<file path="src/rtl/clk_meter_pkg.sv">
// Shared types and sizing helpers for the multi-channel period meter.
package clk_meter_pkg;

  typedef enum logic [1:0] {
    IDLE   = 2'd0,
    SKIP   = 2'd1,
    COUNT  = 2'd2,
    REPORT = 2'd3
  } chan_state_e;

  function automatic int acc_width(input int cnt_w, input int avg_log2);
    return cnt_w + avg_log2;
  endfunction

  function automatic longint unsigned tmo_limit(input int cnt_w);
    return (64'd1 << cnt_w) - 64'd1;
  endfunction

  function automatic logic [31:0] abs_diff(input logic [31:0] a, input logic [31:0] b);
    if (a > b) begin
      return a - b;
    end else begin
      return b - a;
    end
  endfunction

endpackage

</file>
<file path="src/rtl/clk_meter_chan.sv">
// One measurement channel: synchroniser, edge detector, skip/average FSM and timeout.
// Optional stability check is compiled in with CLK_METER_STABLE_EN.
module clk_meter_chan
  import clk_meter_pkg::*;
#(
  parameter int CNT_W       = 16,
  parameter int SYNC_STAGES = 2,
  parameter int SKIP_EDGES  = 3,
  parameter int AVG_LOG2    = 2
`ifdef CLK_METER_STABLE_EN
  , parameter int TOL       = 1
`endif
) (
  input  logic             clk,
  input  logic             reset,
  input  logic             start,
  input  logic             sig,
  output logic             active,
  output logic             valid,
  output logic             timeout,
  output logic [CNT_W-1:0] period
`ifdef CLK_METER_STABLE_EN
  , output logic           stable
`endif
);

  localparam int ACC_W  = acc_width(CNT_W, AVG_LOG2);
  localparam int AVG_N  = 1 << AVG_LOG2;
  localparam int ECNT_W = $clog2(((SKIP_EDGES > AVG_N) ? SKIP_EDGES : AVG_N) + 1);
  localparam int MEAN_W = CNT_W + 1;
  localparam logic [CNT_W-1:0]  TMO_LAST  = CNT_W'(tmo_limit(CNT_W) - 64'd1);
  localparam logic [CNT_W-1:0]  TMO_ONE   = CNT_W'(1);
  localparam logic [ECNT_W-1:0] SKIP_LAST = ECNT_W'(SKIP_EDGES);
  localparam logic [ECNT_W-1:0] AVG_LAST  = ECNT_W'(AVG_N - 1);
  localparam logic [ECNT_W-1:0] ECNT_ONE  = ECNT_W'(1);
  localparam logic [ACC_W-1:0]  ACC_ONE   = ACC_W'(1);
  localparam logic [ACC_W:0]    TOTAL_ONE = (ACC_W + 1)'(1);

  logic [SYNC_STAGES-1:0] sync_r;
  logic                   prev_r;
  logic                   edge_s;
  chan_state_e            state_r, state_nx_s;
  logic [ECNT_W-1:0]      edge_cnt_r, edge_cnt_nx_s;
  logic [ACC_W-1:0]       acc_r, acc_nx_s;
  logic [ACC_W:0]         total_r, total_nx_s;
  logic [CNT_W-1:0]       tmo_r, tmo_nx_s;
  logic [MEAN_W-1:0]      mean_s;
  logic                   valid_r, valid_nx_s;
  logic                   timeout_r, timeout_nx_s;
  logic [CNT_W-1:0]       period_r, period_nx_s;
`ifdef CLK_METER_STABLE_EN
  logic                   stable_r, stable_nx_s;
  logic [CNT_W-1:0]       prev_period_r, prev_period_nx_s;
  logic                   prev_ok_r, prev_ok_nx_s;
`endif

  // The extra top bit of mean_s flags a mean that cannot be represented in CNT_W bits.
  assign mean_s = MEAN_W'(total_r >> AVG_LOG2);
  assign edge_s = sync_r[SYNC_STAGES-1] & ~prev_r;
  assign active = (state_r == SKIP) || (state_r == COUNT);

  // Synchroniser chain plus history flop for rising-edge detection.
  always_ff @(posedge clk) begin
    if (reset) begin
      sync_r <= '0;
      prev_r <= 1'b0;
    end else begin
      sync_r <= {sync_r[SYNC_STAGES-2:0], sig};
      prev_r <= sync_r[SYNC_STAGES-1];
    end
  end

  // Channel state, counters and result registers.
  always_ff @(posedge clk) begin
    if (reset) begin
      state_r       <= IDLE;
      edge_cnt_r    <= '0;
      acc_r         <= '0;
      total_r       <= '0;
      tmo_r         <= '0;
      valid_r       <= 1'b0;
      timeout_r     <= 1'b0;
      period_r      <= '0;
`ifdef CLK_METER_STABLE_EN
      stable_r      <= 1'b0;
      prev_period_r <= '0;
      prev_ok_r     <= 1'b0;
`endif
    end else begin
      state_r       <= state_nx_s;
      edge_cnt_r    <= edge_cnt_nx_s;
      acc_r         <= acc_nx_s;
      total_r       <= total_nx_s;
      tmo_r         <= tmo_nx_s;
      valid_r       <= valid_nx_s;
      timeout_r     <= timeout_nx_s;
      period_r      <= period_nx_s;
`ifdef CLK_METER_STABLE_EN
      stable_r      <= stable_nx_s;
      prev_period_r <= prev_period_nx_s;
      prev_ok_r     <= prev_ok_nx_s;
`endif
    end
  end

  // Next-state and datapath updates for the skip / count / report sequence.
  always_comb begin
    state_nx_s       = state_r;
    edge_cnt_nx_s    = edge_cnt_r;
    acc_nx_s         = acc_r;
    total_nx_s       = total_r;
    tmo_nx_s         = tmo_r;
    valid_nx_s       = valid_r;
    timeout_nx_s     = timeout_r;
    period_nx_s      = period_r;
`ifdef CLK_METER_STABLE_EN
    stable_nx_s      = stable_r;
    prev_period_nx_s = prev_period_r;
    prev_ok_nx_s     = prev_ok_r;
`endif
    case (state_r)
      IDLE: begin
        if (start) begin
          state_nx_s    = SKIP;
          edge_cnt_nx_s = '0;
          tmo_nx_s      = '0;
          valid_nx_s    = 1'b0;
          timeout_nx_s  = 1'b0;
`ifdef CLK_METER_STABLE_EN
          stable_nx_s   = 1'b0;
`endif
        end else begin
          state_nx_s = IDLE;
        end
      end
      SKIP: begin
        if (edge_s) begin
          tmo_nx_s = '0;
          if (edge_cnt_r == SKIP_LAST) begin
            state_nx_s    = COUNT;
            acc_nx_s      = '0;
            edge_cnt_nx_s = '0;
          end else begin
            edge_cnt_nx_s = edge_cnt_r + ECNT_ONE;
          end
        end else if (tmo_r == TMO_LAST) begin
          state_nx_s    = IDLE;
          timeout_nx_s  = 1'b1;
          period_nx_s   = '1;
          valid_nx_s    = 1'b0;
`ifdef CLK_METER_STABLE_EN
          stable_nx_s   = 1'b0;
          prev_ok_nx_s  = 1'b0;
`endif
        end else begin
          tmo_nx_s = tmo_r + TMO_ONE;
        end
      end
      COUNT: begin
        acc_nx_s = acc_r + ACC_ONE;
        if (edge_s) begin
          tmo_nx_s = '0;
          if (edge_cnt_r == AVG_LAST) begin
            state_nx_s = REPORT;
            total_nx_s = {1'b0, acc_r} + TOTAL_ONE;
          end else begin
            edge_cnt_nx_s = edge_cnt_r + ECNT_ONE;
          end
        end else if (tmo_r == TMO_LAST) begin
          state_nx_s    = IDLE;
          timeout_nx_s  = 1'b1;
          period_nx_s   = '1;
          valid_nx_s    = 1'b0;
`ifdef CLK_METER_STABLE_EN
          stable_nx_s   = 1'b0;
          prev_ok_nx_s  = 1'b0;
`endif
        end else begin
          tmo_nx_s = tmo_r + TMO_ONE;
        end
      end
      REPORT: begin
        state_nx_s = IDLE;
        if (mean_s[CNT_W]) begin
          period_nx_s  = '1;
          timeout_nx_s = 1'b1;
          valid_nx_s   = 1'b0;
`ifdef CLK_METER_STABLE_EN
          stable_nx_s  = 1'b0;
          prev_ok_nx_s = 1'b0;
`endif
        end else begin
          period_nx_s      = mean_s[CNT_W-1:0];
          valid_nx_s       = 1'b1;
`ifdef CLK_METER_STABLE_EN
          stable_nx_s      = prev_ok_r &&
                             (abs_diff(32'(mean_s[CNT_W-1:0]), 32'(prev_period_r)) <= 32'(TOL));
          prev_period_nx_s = mean_s[CNT_W-1:0];
          prev_ok_nx_s     = 1'b1;
`endif
        end
      end
      default: begin
        state_nx_s = IDLE;
      end
    endcase
  end

  assign valid   = valid_r;
  assign timeout = timeout_r;
  assign period  = period_r;
`ifdef CLK_METER_STABLE_EN
  assign stable  = stable_r;
`endif

endmodule

</file>
<file path="src/rtl/clk_period_meter.sv">
// Multi-channel period meter top: per-channel instances, BUSY/DONE aggregation, PERIOD packing.
// Optional STABLE output is present only with CLK_METER_STABLE_EN.
module clk_period_meter
  import clk_meter_pkg::*;
#(
  parameter int NUM_CH      = 4,
  parameter int CNT_W       = 16,
  parameter int SYNC_STAGES = 2,
  parameter int SKIP_EDGES  = 3,
  parameter int AVG_LOG2    = 2,
  parameter int TOL         = 1
) (
  input  logic                    CLK_IN,
  input  logic                    RESET,
  input  logic                    START,
  input  logic [NUM_CH-1:0]       SIG_IN,
  output logic                    BUSY,
  output logic                    DONE,
  output logic [NUM_CH-1:0]       VALID,
  output logic [NUM_CH-1:0]       TIMEOUT,
  output logic [NUM_CH*CNT_W-1:0] PERIOD
`ifdef CLK_METER_STABLE_EN
  , output logic [NUM_CH-1:0]     STABLE
`endif
);

  logic              busy_r;
  logic              done_r;
  logic              start_s;
  logic [NUM_CH-1:0] active_s;

  // A START arriving while any channel is still measuring is dropped for every channel.
  assign start_s = START & ~busy_r;

  for (genvar i = 0; i < NUM_CH; i++) begin : gen_chan
    clk_meter_chan #(
      .CNT_W       (CNT_W),
      .SYNC_STAGES (SYNC_STAGES),
      .SKIP_EDGES  (SKIP_EDGES),
      .AVG_LOG2    (AVG_LOG2)
`ifdef CLK_METER_STABLE_EN
      , .TOL       (TOL)
`endif
    ) u_chan (
      .clk     (CLK_IN),
      .reset   (RESET),
      .start   (start_s),
      .sig     (SIG_IN[i]),
      .active  (active_s[i]),
      .valid   (VALID[i]),
      .timeout (TIMEOUT[i]),
      .period  (PERIOD[i*CNT_W +: CNT_W])
`ifdef CLK_METER_STABLE_EN
      , .stable(STABLE[i])
`endif
    );
  end

  // Registered activity flag and its falling-edge pulse.
  always_ff @(posedge CLK_IN) begin
    if (RESET) begin
      busy_r <= 1'b0;
      done_r <= 1'b0;
    end else begin
      busy_r <= |active_s;
      done_r <= busy_r & ~(|active_s);
    end
  end

  assign BUSY = busy_r;
  assign DONE = done_r;

endmodule

</file>
<file path="config.mk">
export PLATFORM = asap7
export DESIGN_NAME = clk_period_meter
export DESIGN_NICKNAME = d
export VERILOG_FILES = /design/src/rtl/clk_meter_pkg.sv /design/src/rtl/clk_meter_chan.sv /design/src/rtl/clk_period_meter.sv
export SDC_FILE = /design/constraint.sdc
export NUM_CORES = 1
export LEC_CHECK = 0
export ABC_AREA = 0
export BUFFER_PORTS_ARGS = -buffer_cell BUFx2_ASAP7_75t_R
export CORE_MARGIN = 1
export CORE_UTILIZATION = 40
export CORNER = WC
export CTS_CLUSTER_DIAMETER = 20
export DETAILED_ROUTE_END_ITERATION = 10
export HOLD_SLACK_MARGIN = 10.0
export PLACE_DENSITY = 0.59
export SETUP_SLACK_MARGIN = 30.0
export SYNTH_ARGS = -nofsm -noshare
export SYNTH_HDL_FRONTEND = slang
export SYNTH_HIERARCHICAL = 1
export SYNTH_MINIMUM_KEEP_SIZE = 0
export SYNTH_SLANG_ARGS = --single-unit
</file>
<file path="constraint.sdc">
# times in ps, capacitances in fF
create_clock -name CLK_IN -period 590 [get_ports CLK_IN]
set_input_delay 59 -clock CLK_IN [delete_from_list [all_inputs] [get_ports CLK_IN]]
set_output_delay 59 -clock CLK_IN [all_outputs]
set_load 1 [all_outputs]
</file>
* After elaboration in Yosys (flattened, before gate mapping)
Index checks and enable logic that the tools add are counted.
** Cells by class
- Add/subtract/negate cells :: 16
- $mul :: 0
- Div/mod/pow operators :: 0
- $lt $le $gt $ge :: 0
- Eq/ne operators :: 64
- Shifts and indexed selects :: 0
- Multiplexer cells :: 120
- Bitwise gates (word level) :: 12
- Reductions and logical operators :: 61
** Operators with widths (count)
- $mux 16 :: 21
- $pmux 16 s2 :: 8
- $mux 18 :: 8
- $pmux 18 s2 :: 4
- $add 18x1->19 const B :: 4
- $add 18x1->18 const B :: 4
- $add 16x1->16 const B :: 4
- $eq 16x16->1 const B :: 4
- $reduce_and 3->1 :: 20
- $mux 3 :: 17
- $mux 2 :: 20
- $pmux 3 s3 :: 4
- $ne 2x1->1 const B :: 17
- $pmux 2 s4 :: 4
- $ne 2x2->1 const B :: 15
- $mux 1 :: 26
- $ne 3x3->1 const B :: 8
- $pmux 1 s3 :: 8
- $reduce_bool 2->1 :: 12
- $reduce_and 5->1 :: 4
- $eq 2x2->1 const B :: 8
- $reduce_and 4->1 :: 4
- $add 3x1->3 const B :: 4
- $eq 3x2->1 const B :: 4
- other kinds (10) :: 41
** Word-level totals
- Flip-flop bits (word level) :: 318
- Latch bits :: 0
- Bits in writable memories :: 0
- ROM bits :: 0
- Input port bits :: 7
- Output and inout port bits :: 74
- Logic and storage cells :: 315
- Memories kept :: 0

* Longest topological paths before layout
- Depth in word-level cells :: 5
- Gate-level depth with buffers :: 9
- Depth with buffers taken out :: 6

* Modules after synthesis
The synthesis kept the hierarchy.
** By module, submodules not included
- clk_meter_chan (gen_chan[0].u_chan ...) :: instances 3, cells an instance 430, area an instance 57.358 um^2, seq. area each 22.453 um^2
- clk_meter_chan (gen_chan[3].u_chan) :: instances 1, cells an instance 435, area an instance 57.154 um^2, seq. area each 22.453 um^2
- clk_period_meter :: instances 1, cells an instance 9, area an instance 1.152 um^2, seq. area each 0.583 um^2

* Worst setup path after synthesis
No wires, ideal clock.
- Kind :: reg2reg
- From :: register gen_chan[3].u_chan.acc_r[0]
- To :: register gen_chan[3].u_chan.total_r[14]
- Library setup time :: 7.9 ps
- Arrival :: 464.6 ps
- Data required time :: 582.1 ps
- Slack :: 117.5 ps
- Stages on the path, launching flop included :: 9
- Path buffers :: 3
- Period minus slack after synthesis :: 472.5 ps
- Path through :: DFFHQNx1 > OR5x1 > BUFx6f > OR3x1 > BUFx6f > OR4x1 > XNOR2x1 > OA211x2 > BUFx6f
** On the way
- Longest elaborated chain between the ends :: 1
** RTL lines
- from (decl) :: RTL line clk_meter_chan.sv:44 : logic [ACC_W-1:0] acc_r, acc_nx_s;
- from (signal assigned) :: RTL line clk_meter_chan.sv:92 : acc_r <= acc_nx_s;
- $add 18x1->19 :: RTL line clk_meter_chan.sv:165 : total_nx_s = {1'b0, acc_r} + TOTAL_ONE;
- to (signal assigned) :: RTL line clk_meter_chan.sv:93 : total_r <= total_nx_s;
- to (decl) :: RTL line clk_meter_chan.sv:45 : logic [ACC_W:0] total_r, total_nx_s;
Every way passes these cells.
A chain may end at the register's enable or synchronous reset.

* Worst setup path after layout
- From :: register gen_chan[3].u_chan.acc_r[0]
- To :: register gen_chan[3].u_chan.total_r[18]
The elaborated chain is that of the path after synthesis.

==> results.py <==
metrics = {
    "placement": {
        "postPlaceCellArea_um2": 232,
        "place_hpwl_um": 2840,
        "place.gp.congestion": 0.543,
        "portBuffers": 80,
    },
    "sta": {
        "rsz0062_at_grt": "false",
        "slew_headroom": 0.344,
        "finalMaxSlewViolations": 0,
        "period_share": 0.843,
        "setup_viol": 0,
        "period_needed_ps": 497,
        "tightest_slew_ps": 210,
        "fin_skew_ps": 11.7,
        "fmax_mhz": 2010,
        "finalHoldViolations": 0,
        "tns_ps": 0,
    },
    "synth": {
        "ys_warn_count": 36,
        "synth_area_um2": 230,
        "syn_avg_cell_area_um2": 0.133,
        "seq_area_frac_synth": 0.392,
        "synth_seq_cells": 310,
        "syn-instance-count": 1734,
        "ys_async_sr_fraction": 0,
        "synth-main-ff-cell": "DFFHQNx1",
        "synth_cell_types": 35,
        "syn_nets": 1741,
    },
    "clock_tree": {
        "cts_root_buf": "BUFx8",
        "clock_latency_ps": 128,
        "clk_path_buf_depth": 3,
        "ctsResizeCount": 0,
        "cts.clk_slew.worst_paths_ps": 25,
        "tritoncts": "done",
        "cts_sinks": 310,
        "htreeDepth": 1,
        "cts-buffers-inserted": 19,
    },
    "pwr": {
        "power.leakage_nw": 3050,
        "finalPower_mw": 0.979,
        "ir_worst_vdd_uv": 1560,
        "powerDensity_nw_per_um2": 4040,
    },
    "route": {
        "ant_nets": 0,
        "initialDrtViolationCount": 335,
        "vias": 14900,
        "routedWlPerCell_um": 2.14,
        "post_drt_via_cell_ratio": 7.76,
        "post-route-drc-count": 0,
        "wl_um": 4120,
        "first_pass_iters": 4,
    },
    "worst_setup_path": {
        "endpoint_kind": "flip-flop",
        "crit_type": "reg2reg",
        "crit_path_start_kind": "flip-flop",
        "path_max_fanout": 10,
        "required_ps": 689,
        "worstPathArrival_ps": 597,
    },
    "final_layout": {
        "nFillCells": 2653,
        "fin_util": 0.426,
        "num-nets-final": 1740,
        "stdcell_area_um2": 242,
        "syn_to_final_growth_pct": 5.20,
        "regArea_um2": 90.4,
        "multi_input_comb_area_um2": 121,
        "antenna_cells": 0,
        "final_layout_size_suffix_gt1_frac": 0.240,
    },
    "flow_run": {
        "drv_cap": 0,
    },
    "grt": {
        "globalRoutem3Util": 0.139,
        "grt_pass1_wl_um": 6680,
        "grt_start_max_net_pins": 46,
        "grt_busiest_layer": "M2",
        "grt_use_m2": 0.187,
        "gr-total-overflow": 0,
        "grt.total_usage": 0.0721,
        "grt_pass1_vias": 13600,
        "grt_use_m4": 0.0132,
    },
    "floorplanning": {
        "initial_utilization": 0.405,
        "fp.dieH_um": 26.0,
        "coreArea_um2": 568,
        "dieArea_um2": 676,
        "fp.dieW_um": 26.0,
        "top_level_ports": 81,
        "rows": 88,
    },
    "worst_hold_path": {
        "hold_path.class": "in2reg",
    },
    "run_status": {
        "status": "completed",
    },
}
critical path, stage by stage, from the launching register on:
cell	delay (ps)
DFFHQNx1	109
OR5x1	110
OR3x1	101
OR4x1	79
OR3x1	52
AOI21x1	19
sequential cells by signal, summed over array words and instances (netlist names):
register                    flops
gen_chan.u_chan/tmo_r          64
gen_chan.u_chan/period         64
gen_chan.u_chan/edge_cnt_r     12
gen_chan.u_chan/valid           4
BUSY                            1
DONE                            1
gen_chan.u_chan/acc_r          72
gen_chan.u_chan/timeout         4
gen_chan.u_chan/total_r        68
gen_chan.u_chan/state_r         8
gen_chan.u_chan/prev_r          4
gen_chan.u_chan/sync_r          8
routing by layer:
layer	wire length [µm]	vias to the layer above
M7	0	-
M5	82	0
M4	236	72
M6	0	0
M3	1930	505
M2	1870	8308
M1	-	6029
logic make-up (layout without fill, tap and decap cells):
family                   count (synthesis)  after routing  synth area share
AND/OR/NAND/NOR                        628            628             0.247
AO/OA/AOI/OAI                          437            437             0.253
buffers and inverters                  324            335            0.0830
flip-flops                             310            310             0.392
XOR/XNOR                                34             34            0.0240
adder cells (fa/ha/maj)                  1              1          0.000570
where the power goes:
part / total, mW / switching, mW / internal [mW]
sequential: 0.504 / 0.00628 / 0.497
clock: 0.413 / 0.178 / 0.235
combinational: 0.0623 / 0.0361 / 0.0240
path summary, 6_finish.rpt:
check	start	cells after the start	slack, ps	end
hold reg to reg	gen_chan[1].u_chan/sync_r[0]$_SDFF_PP0_	1	73	gen_chan[1].u_chan/sync_r[1]$_SDFF_PP0_
setup / recovery	gen_chan[3].u_chan/acc_r[0]$_SDFFE_PP0P_	5	93	gen_chan[3].u_chan/total_r[18]$_SDFFE_PP0P_
hold / removal	SIG_IN[0]	4	15	gen_chan[0].u_chan/sync_r[0]$_SDFF_PP0_
setup reg to reg	gen_chan[3].u_chan/acc_r[0]$_SDFFE_PP0P_	5	93	gen_chan[3].u_chan/total_r[18]$_SDFFE_PP0P_
placed cells by master (no fill, tap or decap), types with 73 or more instances in the layout:
| cell | synthesis | layout |
|---|---|---|
| BUFx2 | 121 | 115 |
| AO21x1 | 73 | 73 |
| OR3x1 | 119 | 119 |
| AND2x2 | 82 | 82 |
| DFFHQNx1 | 310 | 310 |
| INVx1 | 184 | 184 |
| AND3x1 | 108 | 108 |
| NAND2x1 | 82 | 82 |
| AOI21x1 | 75 | 75 |
| NOR2x1 | 102 | 102 |
layout make-up:
type	instances	share of cell area
Inverter	184	0.0332
Multi-Input combinational cell	1100	0.499
Clock buffer	27	0.0334
Clock inverter	6	0.00409
Sequential cell	310	0.373
Tap cell	176	0.0212
Timing Repair Buffer	118	0.0365
timing repair:
item | 4_1_cts | 5_1_grt
endpoints found under the hold margin | 32 | 1
setup buffers | 0 | 0
setup endpoints to repair | 0 | 0
hold buffers | 10 | 1
synthesized netlist by cell type, drive strengths merged (13+ instances only):
cell    number  area, µm²
AND2        82       7.17
AND3       108       9.45
AND4        19       1.94
AO21        73       6.39
AO221       13       1.90
AO32        29       3.38
AOI21       75       8.75
AOI211      20       3.50
AOI221      68       13.9
BUF        140       11.1
DFFHQN     310       90.4
INV        184       8.05
NAND2       82       7.17
NOR2       102       8.92
OA21        53       5.41
OA211       28       3.27
OAI21       43       5.02
OR2         51       4.46
OR3        119       10.4
OR4         36       3.67
OR5         20       2.33
XNOR2       20       3.28
XOR2        14       2.25
per-stage QoR:
stage | cells | hold slack, ps | worst slack, ps
after detailed placement | 1877 | 72.8 | 95.0
after CTS | 1920 | 10.7 | 89.8
after floorplan | 1734 | 57.2 | 118
after global placement | 1877 | 72.1 | 101
after global routing | 1921 | 11.1 | 75.4
final | 1921 | 14.6 | 92.8
(Power assumes the default switching activity.)
